This design was run with a modified .lib file in place of the original IHP SG13G2 PDK's. Gate delays, capacitances and power were changed (see the excerpt below), so these are not the results of the original IHP SG13G2. The PDK's .lef, .gds and wire RC files are unchanged.

<file path="src/rtl/tpu_instruction_dispatch.sv">
`default_nettype none
// ============================================================================
// Module   : tpu_instruction_dispatch
// Purpose  : Takes instructions from the instruction FIFO, decodes the
//            op_code, waits out structural/data hazards against the
//            weight-load, matrix-multiply and activation units, then issues
//            each instruction to exactly one unit as a one-cycle enable
//            pulse. Also handles NOP, HALT and malformed instructions.
// Ports    : clk, rst (sync, active-high), enable (global stall)
//            in_valid/in_ready + in_* fields : instruction FIFO handshake
//            out_*                           : held instruction, shared bus
//            *_instr_en                      : one-cycle issue pulses
//            *_busy, mm_resource_busy        : unit status
//            halted, decode_error            : sticky halt / error pulse
//            *_issued_cnt                    : wrapping issue counters
// Revision : 1.0 - initial release
// ============================================================================
module tpu_instruction_dispatch #(
  parameter int OP_CODE_WIDTH  = 8,
  parameter int LENGTH_WIDTH   = 32,
  parameter int ACC_ADDR_WIDTH = 16,
  parameter int BUF_ADDR_WIDTH = 24,
  parameter int CNT_WIDTH      = 16
) (
  input  logic                      clk,
  input  logic                      rst,
  input  logic                      enable,
  input  logic                      in_valid,
  output logic                      in_ready,
  input  logic [OP_CODE_WIDTH-1:0]  in_op_code,
  input  logic [LENGTH_WIDTH-1:0]   in_calc_length,
  input  logic [ACC_ADDR_WIDTH-1:0] in_acc_address,
  input  logic [BUF_ADDR_WIDTH-1:0] in_buffer_address,
  output logic [OP_CODE_WIDTH-1:0]  out_op_code,
  output logic [LENGTH_WIDTH-1:0]   out_calc_length,
  output logic [ACC_ADDR_WIDTH-1:0] out_acc_address,
  output logic [BUF_ADDR_WIDTH-1:0] out_buffer_address,
  output logic                      weight_instr_en,
  output logic                      mm_instr_en,
  output logic                      act_instr_en,
  input  logic                      weight_busy,
  input  logic                      mm_busy,
  input  logic                      mm_resource_busy,
  input  logic                      act_busy,
  output logic                      halted,
  output logic                      decode_error,
  output logic [CNT_WIDTH-1:0]      mm_issued_cnt,
  output logic [CNT_WIDTH-1:0]      weight_issued_cnt,
  output logic [CNT_WIDTH-1:0]      act_issued_cnt
);

  typedef enum logic [1:0] {
    S_IDLE   = 2'd0,
    S_CHECK  = 2'd1,
    S_ISSUE  = 2'd2,
    S_HALTED = 2'd3
  } state_t;

  typedef enum logic [2:0] {
    K_NOP    = 3'd0,
    K_HALT   = 3'd1,
    K_WEIGHT = 3'd2,
    K_MM     = 3'd3,
    K_ACT    = 3'd4,
    K_ILL    = 3'd5
  } kind_t;

  localparam logic [CNT_WIDTH-1:0] c_cnt_one = CNT_WIDTH'(1);

  state_t                      r_state;
  state_t                      w_state_nxt;
  logic [OP_CODE_WIDTH-1:0]    r_op;
  logic [LENGTH_WIDTH-1:0]     r_len;
  logic [ACC_ADDR_WIDTH-1:0]   r_acc;
  logic [BUF_ADDR_WIDTH-1:0]   r_buf;
  logic                        r_wg, r_mg, r_ag;
  logic [CNT_WIDTH-1:0]        r_w_cnt, r_mm_cnt, r_act_cnt;

  kind_t                       w_kind;
  logic                        w_illegal;
  logic                        w_accept;
  logic                        w_w_en, w_mm_en, w_act_en;
  logic                        w_dec_err;

  // Decode always works on the held copy so CHECK and ISSUE see a stable
  // instruction regardless of what the FIFO presents meanwhile.
  always_comb begin
    w_kind = K_ILL;
    if (r_op[7:0] == 8'h00)          w_kind = K_NOP;
    else if (r_op[7:0] == 8'hFF)     w_kind = K_HALT;
    else if (r_op[7:3] == 5'b00001)  w_kind = K_WEIGHT;
    else if (r_op[7:3] == 5'b00100)  w_kind = K_MM;
    else if (r_op[7])                w_kind = K_ACT;
    w_illegal = (w_kind == K_ILL) ||
                (((w_kind == K_WEIGHT) || (w_kind == K_MM) || (w_kind == K_ACT)) &&
                 (r_len == '0));
  end

  // Next state and the combinational pulses; nothing advances while enable=0.
  always_comb begin
    w_state_nxt = r_state;
    w_accept    = 1'b0;
    w_w_en      = 1'b0;
    w_mm_en     = 1'b0;
    w_act_en    = 1'b0;
    w_dec_err   = 1'b0;
    if (enable) begin
      case (r_state)
        S_IDLE: begin
          if (in_valid) begin
            w_accept    = 1'b1;
            w_state_nxt = S_CHECK;
          end
        end
        S_CHECK: begin
          if (w_illegal) begin
            w_dec_err   = 1'b1;
            w_state_nxt = S_IDLE;
          end else begin
            case (w_kind)
              K_NOP:    w_state_nxt = S_IDLE;
              K_HALT:   if (!mm_busy && !mm_resource_busy && !weight_busy && !act_busy &&
                            !r_wg && !r_mg && !r_ag)
                          w_state_nxt = S_HALTED;
              K_WEIGHT: if (!weight_busy && !r_wg)
                          w_state_nxt = S_ISSUE;
              // MATMUL consumes the weights, so it also waits on the loader.
              K_MM:     if (!mm_busy && !r_mg && !weight_busy && !r_wg)
                          w_state_nxt = S_ISSUE;
              // ACTIVATE reads accumulators the matmul may still be writing.
              K_ACT:    if (!act_busy && !r_ag && !mm_resource_busy && !r_mg)
                          w_state_nxt = S_ISSUE;
              default:  w_state_nxt = S_IDLE;
            endcase
          end
        end
        S_ISSUE: begin
          w_w_en      = (w_kind == K_WEIGHT);
          w_mm_en     = (w_kind == K_MM);
          w_act_en    = (w_kind == K_ACT);
          w_state_nxt = S_IDLE;
        end
        S_HALTED: w_state_nxt = S_HALTED;
        default:  w_state_nxt = S_IDLE;
      endcase
    end
  end

  always_ff @(posedge clk) begin
    if (rst) begin
      r_state   <= S_IDLE;
      r_op      <= '0;
      r_len     <= '0;
      r_acc     <= '0;
      r_buf     <= '0;
      r_wg      <= 1'b0;
      r_mg      <= 1'b0;
      r_ag      <= 1'b0;
      r_w_cnt   <= '0;
      r_mm_cnt  <= '0;
      r_act_cnt <= '0;
    end else if (enable) begin
      r_state <= w_state_nxt;
      if (w_accept) begin
        r_op  <= in_op_code;
        r_len <= in_calc_length;
        r_acc <= in_acc_address;
        r_buf <= in_buffer_address;
      end
      // Guard is high for exactly the enabled cycle after an issue, bridging
      // the unit's one-cycle delay before its busy asserts.
      r_wg <= w_w_en;
      r_mg <= w_mm_en;
      r_ag <= w_act_en;
      if (w_w_en)   r_w_cnt   <= r_w_cnt + c_cnt_one;
      if (w_mm_en)  r_mm_cnt  <= r_mm_cnt + c_cnt_one;
      if (w_act_en) r_act_cnt <= r_act_cnt + c_cnt_one;
    end
  end

  assign in_ready           = (r_state == S_IDLE) && enable;
  assign out_op_code        = r_op;
  assign out_calc_length    = r_len;
  assign out_acc_address    = r_acc;
  assign out_buffer_address = r_buf;
  assign weight_instr_en    = w_w_en;
  assign mm_instr_en        = w_mm_en;
  assign act_instr_en       = w_act_en;
  assign decode_error       = w_dec_err;
  assign halted             = (r_state == S_HALTED);
  assign mm_issued_cnt      = r_mm_cnt;
  assign weight_issued_cnt  = r_w_cnt;
  assign act_issued_cnt     = r_act_cnt;

endmodule
`default_nettype wire

</file>
<file path="config.mk">
export PLATFORM = ihp-sg13g2
export DESIGN_NAME = tpu_instruction_dispatch
export DESIGN_NICKNAME = d
export VERILOG_FILES = /design/src/rtl/tpu_instruction_dispatch.sv
export SDC_FILE = /design/constraint.sdc
export NUM_CORES = 1
export LEC_CHECK = 0
export ABC_AREA = 0
export BUFFER_PORTS_ARGS = -buffer_cell sg13g2_buf_2
export CAP_MARGIN = 20
export CORE_MARGIN = 20
export CORE_UTILIZATION = 28
export CTS_BUF_LIST = sg13g2_buf_16
export DETAILED_ROUTE_END_ITERATION = 16
export LIB_FILES = /design/modified/sg13g2_stdcell_typ_1p20V_25C.lib
export PLACE_DENSITY = 0.57
export SYNTH_ARGS = -nofsm -noshare
export SYNTH_HDL_FRONTEND = slang
export SYNTH_SLANG_ARGS = --single-unit
</file>
<file path="constraint.sdc">
create_clock -name clk -period 2 [get_ports clk]
set_input_delay 0.2 -clock clk [delete_from_list [all_inputs] [get_ports clk]]
set_output_delay 0.2 -clock clk [all_outputs]
set_load 0.1 [all_outputs]
</file>
<file path="ihp-sg13g2_excerpts/config.mk">
# Excerpt of ihp-sg13g2/config.mk
# A value set with ?= is a default, which the design's own settings replace.
export DONT_USE_CELLS += \
sg13g2_lgcp_1 \
sg13g2_sighold \
sg13g2_slgcp_1 \
sg13g2_dfrbp_2
export IO_PLACER_V ?= Metal2
export IO_PLACER_H ?= Metal3
export MIN_ROUTING_LAYER    ?= Metal2
export MAX_ROUTING_LAYER    ?= Metal5
</file>
<file path="ihp-sg13g2_excerpts/tech.lef">
# Excerpt of ihp-sg13g2/lef/sg13g2_tech.lef
LAYER Metal1
  TYPE ROUTING ;
  DIRECTION HORIZONTAL ;
  PITCH 0.42 ;
  WIDTH 0.16 ;
END Metal1
LAYER Metal2
  TYPE ROUTING ;
  DIRECTION VERTICAL ;
  PITCH 0.48 ;
  WIDTH 0.20 ;
END Metal2
LAYER Metal3
  TYPE ROUTING ;
  DIRECTION HORIZONTAL ;
  PITCH 0.42 ;
  WIDTH 0.20 ;
END Metal3
LAYER Metal4
  TYPE ROUTING ;
  DIRECTION VERTICAL ;
  PITCH 0.48 ;
  WIDTH 0.20 ;
END Metal4
LAYER Metal5
  TYPE ROUTING ;
  DIRECTION HORIZONTAL ;
  PITCH 0.42 ;
  WIDTH 0.20 ;
END Metal5
# Excerpt of ihp-sg13g2/lef/sg13g2_stdcell.lef
SITE CoreSite
  CLASS CORE ;
  SIZE 0.48 BY 3.78 ;
END CoreSite
</file>
<file path="ihp-sg13g2_excerpts/setRC.tcl">
# Excerpt of ihp-sg13g2/setRC.tcl
# kohm/um and pF/um, for estimates until the routed wires are extracted.
set_layer_rc -layer Metal2 -resistance 2.53519E-03 -capacitance 1.69121E-04
set_layer_rc -layer Metal3 -resistance 1.54329E-03 -capacitance 1.82832E-04
set_layer_rc -layer Metal4 -resistance 6.31424E-04 -capacitance 1.66454E-04
set_layer_rc -layer Metal5 -resistance 6.84051E-04 -capacitance 8.57431E-05
set_wire_rc -signal -resistance 2.07259E-03 -capacitance 1.73072E-04
set_wire_rc -clock -resistance 2.48603E-03 -capacitance 1.44812E-04
</file>
<file path="ihp-sg13g2_excerpts/modified/cells.lib">
/* modified .lib: these are not the original PDK's values */
/* An excerpt, not the whole library; the values are the modified ones that the flow read. It holds,
   for a selection of cell families, the type with the most total area after synthesis of the first
   run. Some cells of the worst setup path after synthesis of the first run are included. Some of
   that path's arcs have their delay table, with only the index points near the path's slews and
   loads. The other tables are samples, cut to their first index points. Other cells, attributes and
   tables are omitted. */
/* /design/modified/sg13g2_stdcell_typ_1p20V_25C.lib (modified) */
library (sg13g2_stdcell_typ_1p20V_25C) {
  delay_model : table_lookup;
  capacitive_load_unit (1,pf);
  leakage_power_unit : "1pW";
  time_unit : "1ns";
  voltage_unit : "1V";
  nom_voltage : 1.2;
  power_lut_template (POWER_7x7ds1) {
    variable_1 : input_transition_time;
    variable_2 : total_output_net_capacitance;
  }
  lu_table_template (TIMING_DELAY_7x7ds1) {
    variable_1 : input_net_transition;
    variable_2 : total_output_net_capacitance;
  }
  power_lut_template (passive_POWER_7x1ds1) {
    variable_1 : input_transition_time;
  }
  cell (sg13g2_a21oi_1) {
    area : 9.072;
    cell_leakage_power : 149.965;
    pin (Y) {
      direction : "output";
      function : "!((A1*A2)+B1)";
      timing () {
        related_pin : "A1";
        timing_sense : negative_unate;
        timing_type : combinational;
        cell_rise (TIMING_DELAY_7x7ds1) {
          index_1 ("0.0186, 0.0966");
          index_2 ("0.001, 0.0234");
          values ( \
            "0.0361209, 0.137601", \
            "0.0559388, 0.162595" \
          );
        }
      }
      internal_power () {
        related_pin : "B1";
        rise_power (POWER_7x7ds1) {
          index_1 ("0.0186, 0.0966");
          index_2 ("0.001, 0.0234");
          values ( \
            "0.00227092, 0.00272402", \
            "0.00221073, 0.00247201" \
          );
        }
      }
    }
    pin (A1) {
      direction : "input";
      capacitance : 0.00289336;
    }
    pin (A2) {
      direction : "input";
      capacitance : 0.00292751;
    }
    pin (B1) {
      direction : "input";
      capacitance : 0.00276316;
    }
  }
  cell (sg13g2_and3_1) {
    area : 12.7008;
    cell_leakage_power : 145.195;
    pin (X) {
      direction : "output";
      function : "(A*B*C)";
      timing () {
        related_pin : "A";
        timing_sense : positive_unate;
        timing_type : combinational;
        cell_rise (TIMING_DELAY_7x7ds1) {
          index_1 ("0.0186, 0.0966, 0.174");
          index_2 ("0.001, 0.0234");
          values ( \
            "0.0620313, 0.114201", \
            "0.083973, 0.136494", \
            "0.0999458, 0.153526" \
          );
        }
      }
    }
    pin (A) {
      direction : "input";
      capacitance : 0.00192715;
    }
    pin (B) {
      direction : "input";
      capacitance : 0.00191095;
    }
    pin (C) {
      direction : "input";
      capacitance : 0.00191708;
    }
  }
  cell (sg13g2_buf_1) {
    area : 7.2576;
    cell_leakage_power : 189.745;
    pin (X) {
      direction : "output";
      function : "A";
    }
    pin (A) {
      direction : "input";
      capacitance : 0.00167491;
    }
  }
  cell (sg13g2_buf_2) {
    area : 9.072;
    pin (X) {
      direction : "output";
      function : "A";
      timing () {
        related_pin : "A";
        timing_sense : positive_unate;
        timing_type : combinational;
        cell_rise (TIMING_DELAY_7x7ds1) {
          index_1 ("0.3294, 0.6408");
          index_2 ("0.001, 0.0468, 0.078");
          values ( \
            "0.0977869, 0.147019, 0.174584", \
            "0.1286, 0.184159, 0.211436" \
          );
        }
      }
    }
    pin (A) {
      direction : "input";
      capacitance : 0.00193825;
    }
  }
  cell (sg13g2_dfrbpq_1) {
    area : 48.9888;
    cell_leakage_power : 1118.03;
    pin (Q) {
      direction : "output";
      function : "IQ";
      timing () {
        related_pin : "CLK";
        timing_sense : non_unate;
        timing_type : rising_edge;
        cell_rise (TIMING_DELAY_7x7ds1) {
          index_1 ("0.0186, 0.0966");
          index_2 ("0.0648, 0.108, 0.18");
          values ( \
            "0.340109, 0.460847, 0.662016", \
            "0.378392, 0.49921, 0.700507" \
          );
        }
      }
    }
    pin (CLK) {
      direction : "input";
      capacitance : 0.00210496;
      internal_power () {
        rise_power (passive_POWER_7x1ds1) {
          index_1 ("0.0186, 0.0966");
          values ( \
            "0.0134771, 0.0130058" \
          );
        }
      }
    }
    pin (D) {
      direction : "input";
      capacitance : 0.00107891;
    }
    pin (RESET_B) {
      direction : "input";
      capacitance : 0.00386586;
    }
    ff (IQ,IQN) {
      clear : "RESET_B'";
      clocked_on : "CLK";
      next_state : "D";
    }
  }
  cell (sg13g2_inv_1) {
    area : 5.4432;
    cell_leakage_power : 93.2447;
    pin (Y) {
      direction : "output";
      function : "!(A)";
      timing () {
        related_pin : "A";
        timing_sense : negative_unate;
        timing_type : combinational;
        cell_rise (TIMING_DELAY_7x7ds1) {
          index_1 ("0.0186, 0.0966");
          index_2 ("0.001, 0.0234");
          values ( \
            "0.0185082, 0.0764072", \
            "0.0358501, 0.114641" \
          );
        }
      }
    }
    pin (A) {
      direction : "input";
      capacitance : 0.00283878;
    }
  }
  cell (sg13g2_nand2_1) {
    area : 7.2576;
    cell_leakage_power : 83.683;
    pin (Y) {
      direction : "output";
      function : "!(A*B)";
      internal_power () {
        related_pin : "B";
        rise_power (POWER_7x7ds1) {
          index_1 ("0.0186, 0.0966");
          index_2 ("0.001, 0.0234");
          values ( \
            "0.00186061, 0.00200133", \
            "0.0017151, 0.00187149" \
          );
        }
      }
    }
    pin (A) {
      direction : "input";
      capacitance : 0.00202015;
    }
    pin (B) {
      direction : "input";
      capacitance : 0.00208468;
    }
  }
  cell (sg13g2_nand2b_1) {
    area : 9.072;
    pin (Y) {
      direction : "output";
      function : "!(!A_N*B)";
      timing () {
        related_pin : "B";
        timing_sense : negative_unate;
        timing_type : combinational;
        cell_fall (TIMING_DELAY_7x7ds1) {
          index_1 ("0.0186, 0.0966");
          index_2 ("0.001, 0.0234");
          values ( \
            "0.0306629, 0.10733", \
            "0.049547, 0.136052" \
          );
        }
      }
    }
    pin (A_N) {
      direction : "input";
      capacitance : 0.00156953;
    }
    pin (B) {
      direction : "input";
      capacitance : 0.00211776;
    }
  }
  cell (sg13g2_nor2_1) {
    area : 7.2576;
    cell_leakage_power : 91.2159;
    pin (Y) {
      direction : "output";
      function : "!(A+B)";
    }
    pin (A) {
      direction : "input";
      capacitance : 0.00282783;
    }
    pin (B) {
      direction : "input";
      capacitance : 0.00271473;
    }
  }
  cell (sg13g2_nor4_1) {
    area : 10.8864;
    pin (Y) {
      direction : "output";
      function : "!(A+B+C+D)";
      timing () {
        related_pin : "D";
        timing_sense : negative_unate;
        timing_type : combinational;
        cell_rise (TIMING_DELAY_7x7ds1) {
          index_1 ("0.0186, 0.0966");
          index_2 ("0.0648, 0.108, 0.18");
          values ( \
            "0.446645, 0.720355, 1.17643", \
            "0.461378, 0.735356, 1.19167" \
          );
        }
      }
    }
    pin (A) {
      direction : "input";
      capacitance : 0.00277768;
    }
    pin (B) {
      direction : "input";
      capacitance : 0.00279279;
    }
    pin (C) {
      direction : "input";
      capacitance : 0.00276427;
    }
    pin (D) {
      direction : "input";
      capacitance : 0.00263431;
    }
  }
  cell (sg13g2_o21ai_1) {
    area : 9.072;
    cell_leakage_power : 191.226;
    pin (Y) {
      direction : "output";
      function : "!((A1+A2)*B1)";
      timing () {
        related_pin : "A1";
        timing_sense : negative_unate;
        timing_type : combinational;
        cell_rise (TIMING_DELAY_7x7ds1) {
          index_1 ("0.0186, 0.0966, 0.174");
          index_2 ("0.001, 0.0234");
          values ( \
            "0.0621626, 0.207973", \
            "0.0886739, 0.23811", \
            "0.105912, 0.263901" \
          );
        }
      }
    }
    pin (A1) {
      direction : "input";
      capacitance : 0.00229265;
    }
    pin (A2) {
      direction : "input";
      capacitance : 0.00227161;
    }
    pin (B1) {
      direction : "input";
      capacitance : 0.00218255;
    }
  }
  cell (sg13g2_or4_1) {
    area : 14.5152;
    cell_leakage_power : 176.235;
    pin (X) {
      direction : "output";
      function : "(A+B+C+D)";
      timing () {
        related_pin : "A";
        timing_sense : positive_unate;
        timing_type : combinational;
        cell_rise (TIMING_DELAY_7x7ds1) {
          index_1 ("0.0186, 0.0966, 0.174");
          index_2 ("0.001, 0.0234");
          values ( \
            "0.0412055, 0.0836865", \
            "0.0674843, 0.109872", \
            "0.0856434, 0.128784" \
          );
        }
      }
    }
    pin (A) {
      direction : "input";
      capacitance : 0.00238082;
    }
    pin (B) {
      direction : "input";
      capacitance : 0.00229738;
    }
    pin (C) {
      direction : "input";
      capacitance : 0.00226724;
    }
    pin (D) {
      direction : "input";
      capacitance : 0.00219171;
    }
  }
  cell (sg13g2_tiehi) {
    area : 7.2576;
    cell_leakage_power : 67.3567;
    pin (L_HI) {
      direction : "output";
      function : "1";
    }
  }
  cell (sg13g2_xor2_1) {
    area : 14.5152;
    cell_leakage_power : 251.351;
    pin (X) {
      direction : "output";
      function : "(A^B)";
      timing () {
        related_pin : "A";
        timing_sense : non_unate;
        timing_type : combinational;
        cell_rise (TIMING_DELAY_7x7ds1) {
          index_1 ("0.0186, 0.0966, 0.174");
          index_2 ("0.001, 0.0234");
          values ( \
            "0.0369975, 0.12012", \
            "0.0550239, 0.140973", \
            "0.0660555, 0.158527" \
          );
        }
      }
    }
    pin (A) {
      direction : "input";
      capacitance : 0.00494093;
    }
    pin (B) {
      direction : "input";
      capacitance : 0.00441662;
    }
  }
}
</file>
Results with the modified .lib:
# Yosys cells after proc, flatten, opt, wreduce, memory -nomap -nowiden
# Index checks and enable logic that the tools add are counted.
# op_classes
n_mux,25
n_addsub,3
eq_ne,16
reduce_logical,33
# ops
op,n
$add A16 B1 Y16 const B,3
$logic_not A32 Y1,1
$ne A4 B4 Y1 const B,4
$pmux W2 S4,2
$logic_and A1 B1 Y1,15
$mux W1,13
$mux W2,6
$mux W3,4
$eq A8 B8 Y1 const B,1
$logic_not A8 Y1,1
$reduce_and A2 Y1,4
$logic_not A1 Y1,7
$eq A3 B2 Y1 const B,2
$eq A3 B3 Y1 const B,2
$reduce_and A6 Y1,1
$eq A5 B1 Y1 const B,1
$eq A5 B3 Y1 const B,1
$eq A2 B2 Y1 const B,2
$eq A3 B1 Y1 const B,1
$logic_or A1 B1 Y1,3
$eq A2 B1 Y1 const B,1
$logic_not A2 Y1,1
$ne A2 B2 Y1 const B,1
# totals
output_inout_bits,134
register_bits,133

# Depth between registers and ports, before layout
# Gate-level depths: netlist of the first run.
# logic_depth
ltp_word,13
ltp_mapped,8
mapped_depth_nobuf,6

# Least setup slack after synthesis of the first run
# No wires, ideal clock.
# synth_path
path_kind,flip-flop to output port
startpoint,register r_op[5] (netlist: out_op_code[5])
endpoint,output mm_instr_en
path_stages_with_launch,4
path_slack_ns,0.491
arrival_ns,1.309
cell_sequence,dfrbpq_1 > buf_2 > nand2b_1 > nor4_1
# synth_between
elab_chain_cells,8
elab_cells_between_ends,11
classes_between,eq/ne (4); mux (6); reduce/logical (1)
# synth_rtl
element,line_no,text
from (decl),72,logic [OP_CODE_WIDTH-1:0] r_op;
from (signal assigned),165,r_op <= in_op_code;
$eq A5 B3 Y1,92,else if (r_op[7:3] == 5'b00100) w_kind = K_MM;
$mux W3,92,
$mux W3,91,else if (r_op[7:3] == 5'b00001) w_kind = K_WEIGHT;
$mux W3,90,else if (r_op[7:0] == 8'hFF) w_kind = K_HALT;
$mux W3 *,89,if (r_op[7:0] == 8'h00) w_kind = K_NOP;
$eq A3 B2 Y1 *,139,w_mm_en = (w_kind == K_MM);
$mux W1 *,108,case (r_state)
$mux W1 *,107,if (enable) begin
to (decl),39,"output logic mm_instr_en,"
# Every way passes the cells marked *; elsewhere a longest branch is shown, timed or not.

# Worst setup path in the final report of the first run
# layout_path
startpoint,register r_len[18] (netlist: out_calc_length[18])
endpoint,output decode_error
# layout_between
elab_chain_cells,6
# layout_rtl
element,line_no,text
from (decl),73,logic [LENGTH_WIDTH-1:0] r_len;
from (signal assigned),166,r_len <= in_calc_length;
$logic_not A32 Y1,96,(r_len == '0));
$logic_and A1 B1 Y1,95,(((w_kind == K_WEIGHT) || (w_kind == K_MM) || (w_kind == K_ACT)) &&
$logic_or A1 B1 Y1,94,w_illegal = (w_kind == K_ILL) ||
$mux W1,116,if (w_illegal) begin
$mux W1,108,
$mux W1,107,
to (decl),46,"output logic decode_error,"
# Every way passes these cells.

# The excerpt's cells in the synthesized netlist of the first run
# synth_cell_usage
cell_type,n,area_um2
dfrbpq_1,133,6515.5
nand2_1,184,1335.4
a21oi_1,87,789.3
xor2_1,35,508.0
nor2_1,58,420.9
buf_1,41,297.6
nor4_1,14,152.4
and3_1,9,114.3
nand2b_1,4,36.3
inv_1,6,32.7
or4_1,2,29.0
buf_2,3,27.2
o21ai_1,2,18.1
tiehi,1,7.3
other types (17),72,854.6
all cells,651,11138.6

# Worst setup path after synthesis of the first run, arc by arc
# No wires, ideal clock.
# synth_path_start
path_kind,flip-flop to output port
launch_clock_arrival_ns,0.0000
# synth_path_arcs
cell_type,pins,edge_in_out,in_slew_ns,fanout,load_pF,arc_delay_ns,t_out_ns
dfrbpq_1,CLK->Q,rise->rise,0.0000,2,0.1020,0.4348,0.4348
buf_2,A->X,rise->rise,0.4223,5,0.0132,0.1206,0.5555
nand2b_1,B->Y,rise->fall,0.0344,4,0.0123,0.0741,0.6296
nor4_1,D->Y,fall->rise,0.0682,1,0.1000,0.6792,1.3087
# synth_capture
arrival_ns,1.3087
required_time_ns,1.8000
path_slack_ns,0.4913

Results with the modified .lib:
==> reports/results.md, run 1 <==
Status
• complete, but fails checks — result of the run
• max-fanout violations — violated checks

Clocking
• 0.15 ns — Worst-Skew Late Latency
• buf_16 — buffer type at the clock tree root
• 133 — clock sinks
• 0.01 ns — Clock transition at path regs
• 0 — hold-fix buffer count after cts
• 0 — number of gates resized after CTS
• done — CTS tree
• 49 — CTS buffer count
• 3 — maximum number of buffers from clock root to sink
• 0 — setup repair bufs after CTS
• 5 — count of H-tree levels built during CTS

Worst setup path
• out_calc_length[18]$_SDFFE_PP0P_ — critical path startpoint
• 6 — CP Depth
• primary output — endpoint type of the worst setup path
• decode_error — CP endpoint
• 3 — top fanout value on the critical path
• nor4_1 — library cell appearing most often on the critical path
• reg2out — worst setup path category
• nor4_1 -> nand2_1 -> nor4_1 -> o21ai_1 -> nor3_1 -> buf_2 — sequence of cells on the critical path
• r_state[1]$_SDFFE_PP0P_ — RR Startpoint
• 0.95 ns — worst reg2reg setup slack
• flop — crit path launch type
• 0.19 ns — Crit path largest cell delay
• 1 — Buffers & Inverters on Critical Path
• out_calc_length[2]$_SDFFE_PP0P_ — Reg2Reg Capture Point
• 9 — worst-case reg-to-reg path depth
• 0.99 ns — CP arrival
• simple AND/OR/NAND/NOR gates — largest delay contributor family on the critical path
• 1.80 ns — data required time of the worst path
• dfrbpq_1 — Critical-path top delay cell

Synthesis
• 11140 sq um — synthesized area
• dfrbpq_1 — cell accounting for the most synthesized area
• 31 — number of library cell types mapped by synthesis
• 17.11 sq um — synthesized area divided by synthesized cell count
• 1 — total of warnings raised by yosys
• 133 — number of flip-flops and latches in the synthesized netlist
• dfrbpq_1, nand2_1, a21oi_1, xor2_1, nor2_1 — main area contributors after synthesis
• 58.49% — area share of the largest cell type after synthesis
• 651 — number of instances in the synthesized netlist
• 58.49% — share of the yosys chip area belonging to registers

Global routing
• 0 — total grt overflow
• 5717 — number of global-route vias before repair
• 0 — antenna violations before repair
• 6.283% — GRT Overall Usage
• 40880 um — first-pass GRT wire length
• 17 — pin count of the biggest net entering global routing

Pwr
• 762.7 nW/um^2 — power per standard cell area
• 11340 uV — worst-case vdd ir drop
• 1899 nW — Leakage Power

Route
• 4.973 — routed via count divided by cell count
• 4 — number of detailed-route iterations in the first pass
• 0 — remaining antenna violation count after routing
• 163 — 1st-iter DRT viols
• 25.51 um — WL/cell
• 0 — Remaining DRCs
• 27020 um — routed wire length
• 5266 — vias post-DR

Die
• 39150 sq um — placeable core region
• 52 — Core Rows
• 57340 sq um — overall die area
• 28.45% — starting density of the core
• 222 — count of pins on the block boundary
• 239.5 um — floorplan die height
• 239.5 um — die outline width
• 0 — number of well-tap cells placed

Placed design
• 0.5858 — placer congestion estimate
• 21720 um — HPWL after DPL
• 14040 sq um — dpl cell area
• 221 — IO buf count

Timing
• 0 — total count of max-transition violations in the final report
• 0 — final hold vios
• 92.16% — worst slew slack as a fraction of its limit
• 0.003658 ns — worst clock skew
• 59.50% — share of the clock period used by the worst path
• 1 — pins over their fanout limit
• false — setup repair after global routing missed its margin
• 0.8404 GHz — Fmax achieved
• 0.1965 ns — transition time of the tightest slew-check pin
• 0 — number of setup violations in the final report
• 1.190 ns — final critical delay including setup and external delays
• 0 ns — Fin Setup TNS

Final layout
• 2463 — number of inserted filler cells in the final layout
• 1144 — fin nets
• 25.78% — fraction of final layout cells sized beyond drive strength 1
• 41.61% — post-layout utilization of the core
• 16290 sq um — post-route design area
• 46.26% — synthesis-to-finish area growth
• 0 — Antenna Cells

Run
• 0 — maximum capacitance violations

Min path
• in2reg — worst min path class

[how the worst min path moves through the flow]
stage / start / endpoint / cells after the start
after global placement: out_buffer_address[10]$_SDFFE_PP0P_ / out_buffer_address[10]$_SDFFE_PP0P_ / 2
final: rst / out_buffer_address[14]$_SDFFE_PP0P_ / 2
after global routing: in_acc_address[14] / out_acc_address[14]$_SDFFE_PP0P_ / 3
after detailed placement: out_acc_address[12]$_SDFFE_PP0P_ / out_acc_address[12]$_SDFFE_PP0P_ / 2
after floorplan: r_state[1]$_SDFFE_PP0P_ / r_state[1]$_SDFFE_PP0P_ / 2
after CTS: in_acc_address[1] / out_acc_address[1]$_SDFFE_PP0P_ / 3
[through the flow]
stage / power, mW / hold slack [ns] / setup WS [ns] / instances
2_1_floorplan: 5.019 / 0.2527 / 0.4913 / 783
3_3_place_gp: 5.261 / 0.2584 / 0.9471 / 1005
3_5_place_dp: 5.263 / 0.2611 / 0.9243 / 1005
4_1_cts: 12.49 / 0.1376 / 0.7606 / 1059
5_1_grt: 12.68 / 0.1503 / 0.6821 / 1059
6_report: 12.43 / 0.1708 / 0.8100 / 1059
[placed cells by master, fill, tap and decap left out, types with 2 or more instances in the layout]
master    count
inv_1        11
nor2_1       58
and3_1        9
and4_1        2
o21ai_1       2
buf_16       49
and2_1        8
xnor2_1      14
nand2_1     184
nor4_1       14
nor2b_1       3
nand2b_1      4
dfrbpq_1    133
buf_1        48
or4_1         2
nand4_1      13
a21oi_1      87
nand3_1      15
tiehi       133
xor2_1       35
nor3_1        7
buf_2       221
[routing by layer]
metal	vias up	GRT usage (%)	wire [um]
Metal1	2926	-	-
Metal5	-	0	0
Metal2	2310	14.80	14140
Metal3	30	10.66	12590
Metal4	0	0.09822	292
[cells in the mapped netlist]
cell type / n
a21o_1: 1
a21oi_1: 87
a221oi_1: 1
and2_1: 8
and3_1: 9
and4_1: 2
buf_1: 41
buf_16: 1
buf_2: 3
buf_4: 1
buf_8: 1
dfrbpq_1: 133
inv_1: 6
nand2_1: 184
nand2b_1: 4
nand3_1: 15
nand3b_1: 1
nand4_1: 13
nor2_1: 58
nor2_2: 1
nor2b_1: 3
nor3_1: 7
nor3_2: 1
nor4_1: 14
nor4_2: 1
o21ai_1: 2
or2_1: 1
or4_1: 2
tiehi: 1
xnor2_1: 14
xor2_1: 35
[report_power, final]
part	internal, mW	switching [mW]
logic	0.225	0.448
registers	4.54	0.0304
clock network	6.23	0.955
[worst reg2reg max path, stage delays in order (launching register included)]
cell      delay (ns)
dfrbpq_1        0.19
nand2b_1        0.10
nor2_1          0.06
and2_1          0.12
buf_1           0.10
buf_1           0.09
buf_1           0.08
buf_1           0.09
nand2_1         0.05
a21oi_1         0.05
[state kept, by name (all words and copies together) (netlist names)]
register            count
out_calc_length        32
out_buffer_address     24
act_issued_cnt         16
mm_issued_cnt          16
out_acc_address        16
weight_issued_cnt      16
out_op_code             8
r_state                 2
r_ag                    1
r_mg                    1
r_wg                    1
[cells by family after synthesis]
| group | after synthesis | share of synthesized area (%) |
|---|---|---|
| AND/OR/NAND/NOR | 324 | 23.60 |
| flip-flops | 133 | 58.49 |
| AO/OA/AOI/OAI | 91 | 7.493 |
| buffers and inverters | 53 | 3.958 |
| XOR/XNOR | 49 | 6.385 |
| other | 1 | 0.06516 |
[cell type report]
cell class / instances / area (sq um) / share of cell area [%]
inverter: 6 / 32.66 / 0.2005
tie: 133 / 965.3 / 5.925
clock inverter: 5 / 27.22 / 0.1671
sequential: 133 / 6516 / 39.99
timing repair buffer: 269 / 2353 / 14.44
clock buffer: 49 / 2223 / 13.64
multi-input combinational: 464 / 4175 / 25.63
Note: power is estimated with default switching activity, not from simulation.
==> run 2, diff against run 1 <==
--- a/config.mk
+++ b/config.mk
@@ -13,7 +13,7 @@
 export CTS_BUF_LIST = sg13g2_buf_16
 export DETAILED_ROUTE_END_ITERATION = 16
 export LIB_FILES = /design/modified/sg13g2_stdcell_typ_1p20V_25C.lib
-export PLACE_DENSITY = 0.57
+export PLACE_DENSITY = 0.59
 export SYNTH_ARGS = -nofsm -noshare
 export SYNTH_HDL_FRONTEND = slang
 export SYNTH_SLANG_ARGS = --single-unit
==> constraint.sdc (replaced) <==
create_clock -name clk -period 1 [get_ports clk]
set_input_delay 0.1 -clock clk [delete_from_list [all_inputs] [get_ports clk]]
set_output_delay 0.1 -clock clk [all_outputs]
set_load 0.1 [all_outputs]
Results with the modified .lib:
==> reports/results.md, run 2 (synthesis gave the netlist of run 1 again) <==
Status
• complete, but fails checks — result of the run
• max-fanout violations — violated checks

Timing
• true — setup repair after global routing missed its margin
• 0 — total count of max-transition violations in the final report, unchanged
• 1 — pins over their fanout limit, unchanged
• 0 — number of setup violations in the final report, unchanged
• 0 — final hold vios, unchanged
• 1.093 GHz — Fmax achieved
• 91.50% — share of the clock period used by the worst path
• 0.003542 ns — worst clock skew, -0.0001162 ns
• 0.07210 ns — Worst Hold Slack, -0.09874 ns
• 0.1754 ns — transition time of the tightest slew-check pin, -0.02117 ns
• 0 ns — Fin Setup TNS, unchanged
• 0.9150 ns — final critical delay including setup and external delays
• 93.01% — worst slew slack as a fraction of its limit, +0.84 points

Die
• 222 — count of pins on the block boundary, unchanged
• 28.45% — starting density of the core, unchanged
• 239.5 um — die outline width, unchanged
• 239.5 um — floorplan die height, unchanged
• 52 — Core Rows, unchanged
• 39150 sq um — placeable core region, unchanged
• 0 — number of well-tap cells placed, unchanged
• 57340 sq um — overall die area, unchanged

Worst setup path
• r_state[1]$_SDFFE_PP0P_ — RR Startpoint
• 2 — Buffers & Inverters on Critical Path, +1
• 0.20 ns — Crit path largest cell delay, about the same
• flop — crit path launch type
• nand3b_1 -> nor3_2 -> buf_1 -> buf_2 — sequence of cells on the critical path
• 4 — CP Depth, -2
• 0.90 ns — data required time of the worst path, -0.90 ns
• 0.10 ns — worst reg2reg setup slack, -0.85 ns
• 8 — top fanout value on the critical path, +5
• r_state[1]$_SDFFE_PP0P_ — critical path startpoint
• buffers and inverters — largest delay contributor family on the critical path
• 0.82 ns — CP arrival, -0.17 ns
• weight_issued_cnt[11]$_SDFFE_PP0P_ — Reg2Reg Capture Point
• reg2out — worst setup path category
• 7 — worst-case reg-to-reg path depth, -2
• dfrbpq_1 — Critical-path top delay cell
• primary output — endpoint type of the worst setup path
• weight_instr_en — CP endpoint

Pwr
• 1494 nW/um^2 — power per standard cell area, +96%
• 1889 nW — Leakage Power, -0.51%
• 28350 uV — worst-case vdd ir drop, +150%

Route
• 5382 — vias post-DR, +2.2%
• 25.75 um — WL/cell, +0.91%
• 4.956 — routed via count divided by cell count, -0.34%
• 0 — remaining antenna violation count after routing, unchanged
• 27960 um — routed wire length, +3.5%
• 0 — Remaining DRCs, unchanged
• 4 — number of detailed-route iterations in the first pass, unchanged
• 183 — 1st-iter DRT viols, +12%

Final layout
• 1166 — fin nets, +1.9%
• 42.77% — post-layout utilization of the core, +1.2 points
• 50.35% — synthesis-to-finish area growth
• 16750 sq um — post-route design area, +2.8%
• 0 — Antenna Cells, unchanged
• 32.69% — fraction of final layout cells sized beyond drive strength 1, +6.9 points
• buf_2 — most common cell after layout, fill and taps aside
• buf_2, nand2_1, tiehi, a21oi_1, dfrbpq_1 — top library cells by usage in the layout, fill and taps aside
• 32 — Largest register FFs, unchanged
• 1086 — Final Instance Count excl. Fillers, +2.5%

Global routing
• 6.460% — GRT Overall Usage, +0.18 points
• 5811 — number of global-route vias before repair, +1.6%
• 17 — pin count of the biggest net entering global routing, unchanged
• 0 — antenna violations before repair, unchanged
• 41700 um — first-pass GRT wire length, +2.0%
• 0 — total grt overflow, unchanged

Placed design
• 1025 — Placed Cells, +2.0%
• 22510 um — HPWL after DPL, +3.6%
• 221 — IO buf count, unchanged
• 14340 sq um — dpl cell area, +2.1%
• 0.5859 — placer congestion estimate, about the same

Clocking
• done — CTS tree
• 133 — clock sinks, unchanged
• 5 — count of H-tree levels built during CTS, unchanged
• 49 — CTS buffer count, unchanged
• 0.01 ns — Clock transition at path regs, about the same
• 0.15 ns — Worst-Skew Late Latency, about the same
• 0 — hold-fix buffer count after cts, unchanged
• buf_16 — buffer type at the clock tree root
• 3 — maximum number of buffers from clock root to sink, unchanged

Min path
• in2reg — worst min path class

Run
• 0 — maximum capacitance violations, unchanged

## run 2: how the worst min path moves through the flow
stage	startpoint	end	depth (start not counted)
4_1_cts	in_calc_length[0]	out_calc_length[0]$_SDFFE_PP0P_	3
5_1_grt	in_calc_length[3]	out_calc_length[3]$_SDFFE_PP0P_	3
6_report	in_calc_length[0]	out_calc_length[0]$_SDFFE_PP0P_	3
3_5_place_dp	in_calc_length[16]	out_calc_length[16]$_SDFFE_PP0P_	3
3_3_place_gp	in_calc_length[10]	out_calc_length[10]$_SDFFE_PP0P_	3
2_1_floorplan	in_buffer_address[0]	out_buffer_address[0]$_SDFFE_PP0P_	2
## run 2: final cells by class
class	instances	area, sq um
flip-flops and latches	133	6617
clock inverters	10	54.43
clock buffers	49	2223
repair buffers	291	2538
multi-input cells	464	4316
tie cells	133	965.3
fillers	2411	22410
inverters	6	32.66
## run 2: power breakdown
| part | switching (mW) | total [mW] | internal, mW |
|---|---|---|---|
| clock | 1.95 | 14.4 | 12.5 |
| sequential | 0.0594 | 9.17 | 9.11 |
| combinational | 0.923 | 1.42 | 0.495 |
| total | 2.94 | 25.0 | 22.1 |
## run 2: metal layers
layer,track usage (%),wire length (um)
Metal5,0,0
Metal2,15.47,14680
Metal3,10.84,12960
Metal4,0,319
## run 2: worst min-delay path, delay by kind of cell
kind | cells | cell delay, ns
buf+inv | 1 | 0.03
compound gates | 1 | 0.03
simple gates | 1 | 0.02
## run 2: what timing repair did
item,in CTS,in global routing
pin swaps,4,6
setup buffers,0,2
setup endpoints to repair,1,14
resized for setup,8,7
## run 2: through the flow
stage	power [mW]	worst slack, ns
3_5_place_dp	10.60	0.02314
3_3_place_gp	10.59	0.03441
5_1_grt	25.53	-0.02101
2_1_floorplan	10.08	-0.3422
6_report	25.03	0.08496
4_1_cts	25.14	0.004068
==> run 3, diff against run 2 <==
--- a/config.mk
+++ b/config.mk
@@ -8,6 +8,7 @@
 export ABC_AREA = 0
 export BUFFER_PORTS_ARGS = -buffer_cell sg13g2_buf_2
 export CAP_MARGIN = 20
+export CORE_ASPECT_RATIO = 0.75
 export CORE_MARGIN = 20
 export CORE_UTILIZATION = 28
 export CTS_BUF_LIST = sg13g2_buf_16
Results with the modified .lib:
==> reports/results.md, run 3 (synthesis gave the netlist of run 1 again) <==
Placed design
• 0.01282 ns — Setup WS pre-CTS, -0.01031 ns
• 22740 um — HPWL after DPL, +1.0%
• 0.5807 — placer congestion estimate, -0.89%
• 1023 — Placed Cells, -0.20%
• 14330 sq um — dpl cell area, -0.10%
• 221 — IO buf count, unchanged

Timing
• true — setup repair after global routing missed its margin
• 0.005354 ns — worst clock skew, +0.001812 ns
• 0 — final hold vios, unchanged
• 0.05126 ns — setup slack after layout, -0.03370 ns
• 94.87% — share of the clock period used by the worst path, +3.4 points
• 0 ns — Fin Setup TNS, unchanged
• 93.03% — worst slew slack as a fraction of its limit, about the same
• 0.9487 ns — final critical delay including setup and external delays, +0.03370 ns
• 0 — total count of max-transition violations in the final report, unchanged
• 1 — pins over their fanout limit, unchanged
• 0 — number of setup violations in the final report, unchanged
• 1.054 GHz — Fmax achieved, -3.6%
• 0.1748 ns — transition time of the tightest slew-check pin, -0.0005536 ns

Final layout
• 50.63% — synthesis-to-finish area growth
• 1167 — fin nets, +0.086%
• 32 — Largest register FFs, unchanged
• buf_2, nand2_1, tiehi, a21oi_1, dfrbpq_1 — top library cells by usage in the layout, fill and taps aside
• 32.72% — fraction of final layout cells sized beyond drive strength 1, about the same
• 1088 — Final Instance Count excl. Fillers, +0.18%
• buf_2 — most common cell after layout, fill and taps aside
• 16780 sq um — post-route design area, +0.18%
• 0 — Antenna Cells, unchanged

Clocking
• 0.16 ns — Worst-Skew Late Latency, about the same
• 5 — count of H-tree levels built during CTS, unchanged
• 49 — CTS buffer count, unchanged
• 133 — clock sinks, unchanged
• buf_16 — buffer type at the clock tree root
• 0.01 ns — Clock transition at path regs, about the same
• 0 — hold-fix buffer count after cts, unchanged
• done — CTS tree
• 3 — maximum number of buffers from clock root to sink, unchanged

Pwr
• 11.73% — Switching Share, about the same
• 59110 uV — worst-case vdd ir drop, +110%
• 22.10 mW — Int Pwr, about the same
• 57.7% — relative contribution of the clock network to total power, about the same
• 2.937 mW — reported net switching power, about the same
• 1492 nW/um^2 — power per standard cell area, -0.15%
• 1821 nW — Leakage Power, -3.6%
• 5.7% — proportion of power drawn by combinational gates, about the same
• 36.7% — power share of the sequential group, about the same

Status
• max-fanout violations — violated checks
• complete, but fails checks — result of the run

Route
• 0 — remaining antenna violation count after routing, unchanged
• 5356 — vias post-DR, -0.48%
• 25.91 um — WL/cell, +0.65%
• 28200 um — routed wire length, +0.84%
• 0 — Remaining DRCs, unchanged
• 5 — number of detailed-route iterations in the first pass, +1
• 119 — 1st-iter DRT viols, -35%
• 4.923 — routed via count divided by cell count, -0.67%

Global routing
• 41660 um — first-pass GRT wire length, -0.10%
• 5861 — number of global-route vias before repair, +0.86%
• 17 — pin count of the biggest net entering global routing, unchanged
• 6.467% — GRT Overall Usage, +0.0073 points
• 0 — total grt overflow, unchanged
• 0 — antenna violations before repair, unchanged

Die
• 0 — number of well-tap cells placed, unchanged
• 222 — count of pins on the block boundary, unchanged
• 29.13% — starting density of the core, +0.68 points
• 38240 sq um — placeable core region, -2.3%
• 212.7 um — floorplan die height, -11%
• 57500 sq um — overall die area, +0.29%
• 44 — Core Rows, -15%
• 270.3 um — die outline width, +13%

Worst setup path
• dfrbpq_2 — Critical-path top delay cell
• 0.85 ns — CP arrival, +0.03 ns
• nor4_2 -> nand2_2 -> nor4_2 -> buf_2 -> o21ai_1 -> nor3_2 -> buf_8 — sequence of cells on the critical path
• flop — crit path launch type
• simple AND/OR/NAND/NOR gates — largest delay contributor family on the critical path
• 2 — Buffers & Inverters on Critical Path, unchanged
• reg2out — worst setup path category
• 3 — top fanout value on the critical path, -5
• nor4_2 — library cell appearing most often on the critical path
• primary output — endpoint type of the worst setup path
• 0.18 ns — Crit path largest cell delay, -0.02 ns
• 0.90 ns — data required time of the worst path, about the same

Run
• 0 — maximum capacitance violations, unchanged

Min path
• in2reg — worst min path class

==> run 3: timing repair <==
item | CTS | global route
setup endpoints to repair | 1 | 4
pin swaps | 8 | 2
hold endpoints to repair | 0 | 0
gates resized for setup | 13 | 5
setup buffers | 4 | 1
==> run 3: power groups by stage <==
stage               sequential [mW]  clock (mW)  combinational (mW)
floorplan                      9.72           0               0.356
global placement               9.20           0                1.39
detailed placement             9.21           0                1.39
CTS                            9.18        14.6                1.42
global route                   9.19        14.8                1.52
finish                         9.18        14.4                1.42
==> run 3: layer usage <==
layer	GRT usage, %	routed length (um)
Metal5	0	0
Metal4	0	315
Metal3	11.62	13890
Metal2	14.52	13990
==> run 3: stage by stage <==
step | hold WS [ns] | utilization (%) | power [mW]
final | 0.07107 | 43.87 | 25.04
after global routing | 0.04685 | 43.87 | 25.53
after CTS | 0.04073 | 43.81 | 25.16
after detailed placement | 0.2276 | 37.47 | 10.60
after global placement | 0.2252 | 37.47 | 10.59
after floorplan | 0.1852 | - | 10.08
==> run 3: tightest hold or removal path: cells and delay by family <==
kind,cells,cell delay [ns]
AO/OA/AOI/OAI,1,0.03
buffers and inverters,1,0.04
AND/OR/NAND/NOR,1,0.02
==> run 3: layout make-up <==
type | count | area, sq um
multi-input cells | 464 | 4320
fillers | 2337 | 21460
tie cells | 133 | 965.3
repair buffers | 292 | 2560
clock inverters | 11 | 59.88
flip-flops and latches | 133 | 6617
inverters | 6 | 32.66
clock buffers | 49 | 2223
==> run 3: final timing paths <==
kind | startpoint | end | slack, ns | depth (start not counted)
hold reg to reg | out_buffer_address[10]$_SDFFE_PP0P_ | out_buffer_address[10]$_SDFFE_PP0P_ | 0.26 | 2
hold / removal | in_acc_address[13] | out_acc_address[13]$_SDFFE_PP0P_ | 0.07 | 3
setup reg to reg | out_op_code[5]$_SDFFE_PP0P_ | weight_issued_cnt[15]$_SDFFE_PP0P_ | 0.07 | 6
setup / recovery | out_calc_length[18]$_SDFFE_PP0P_ | decode_error | 0.05 | 7
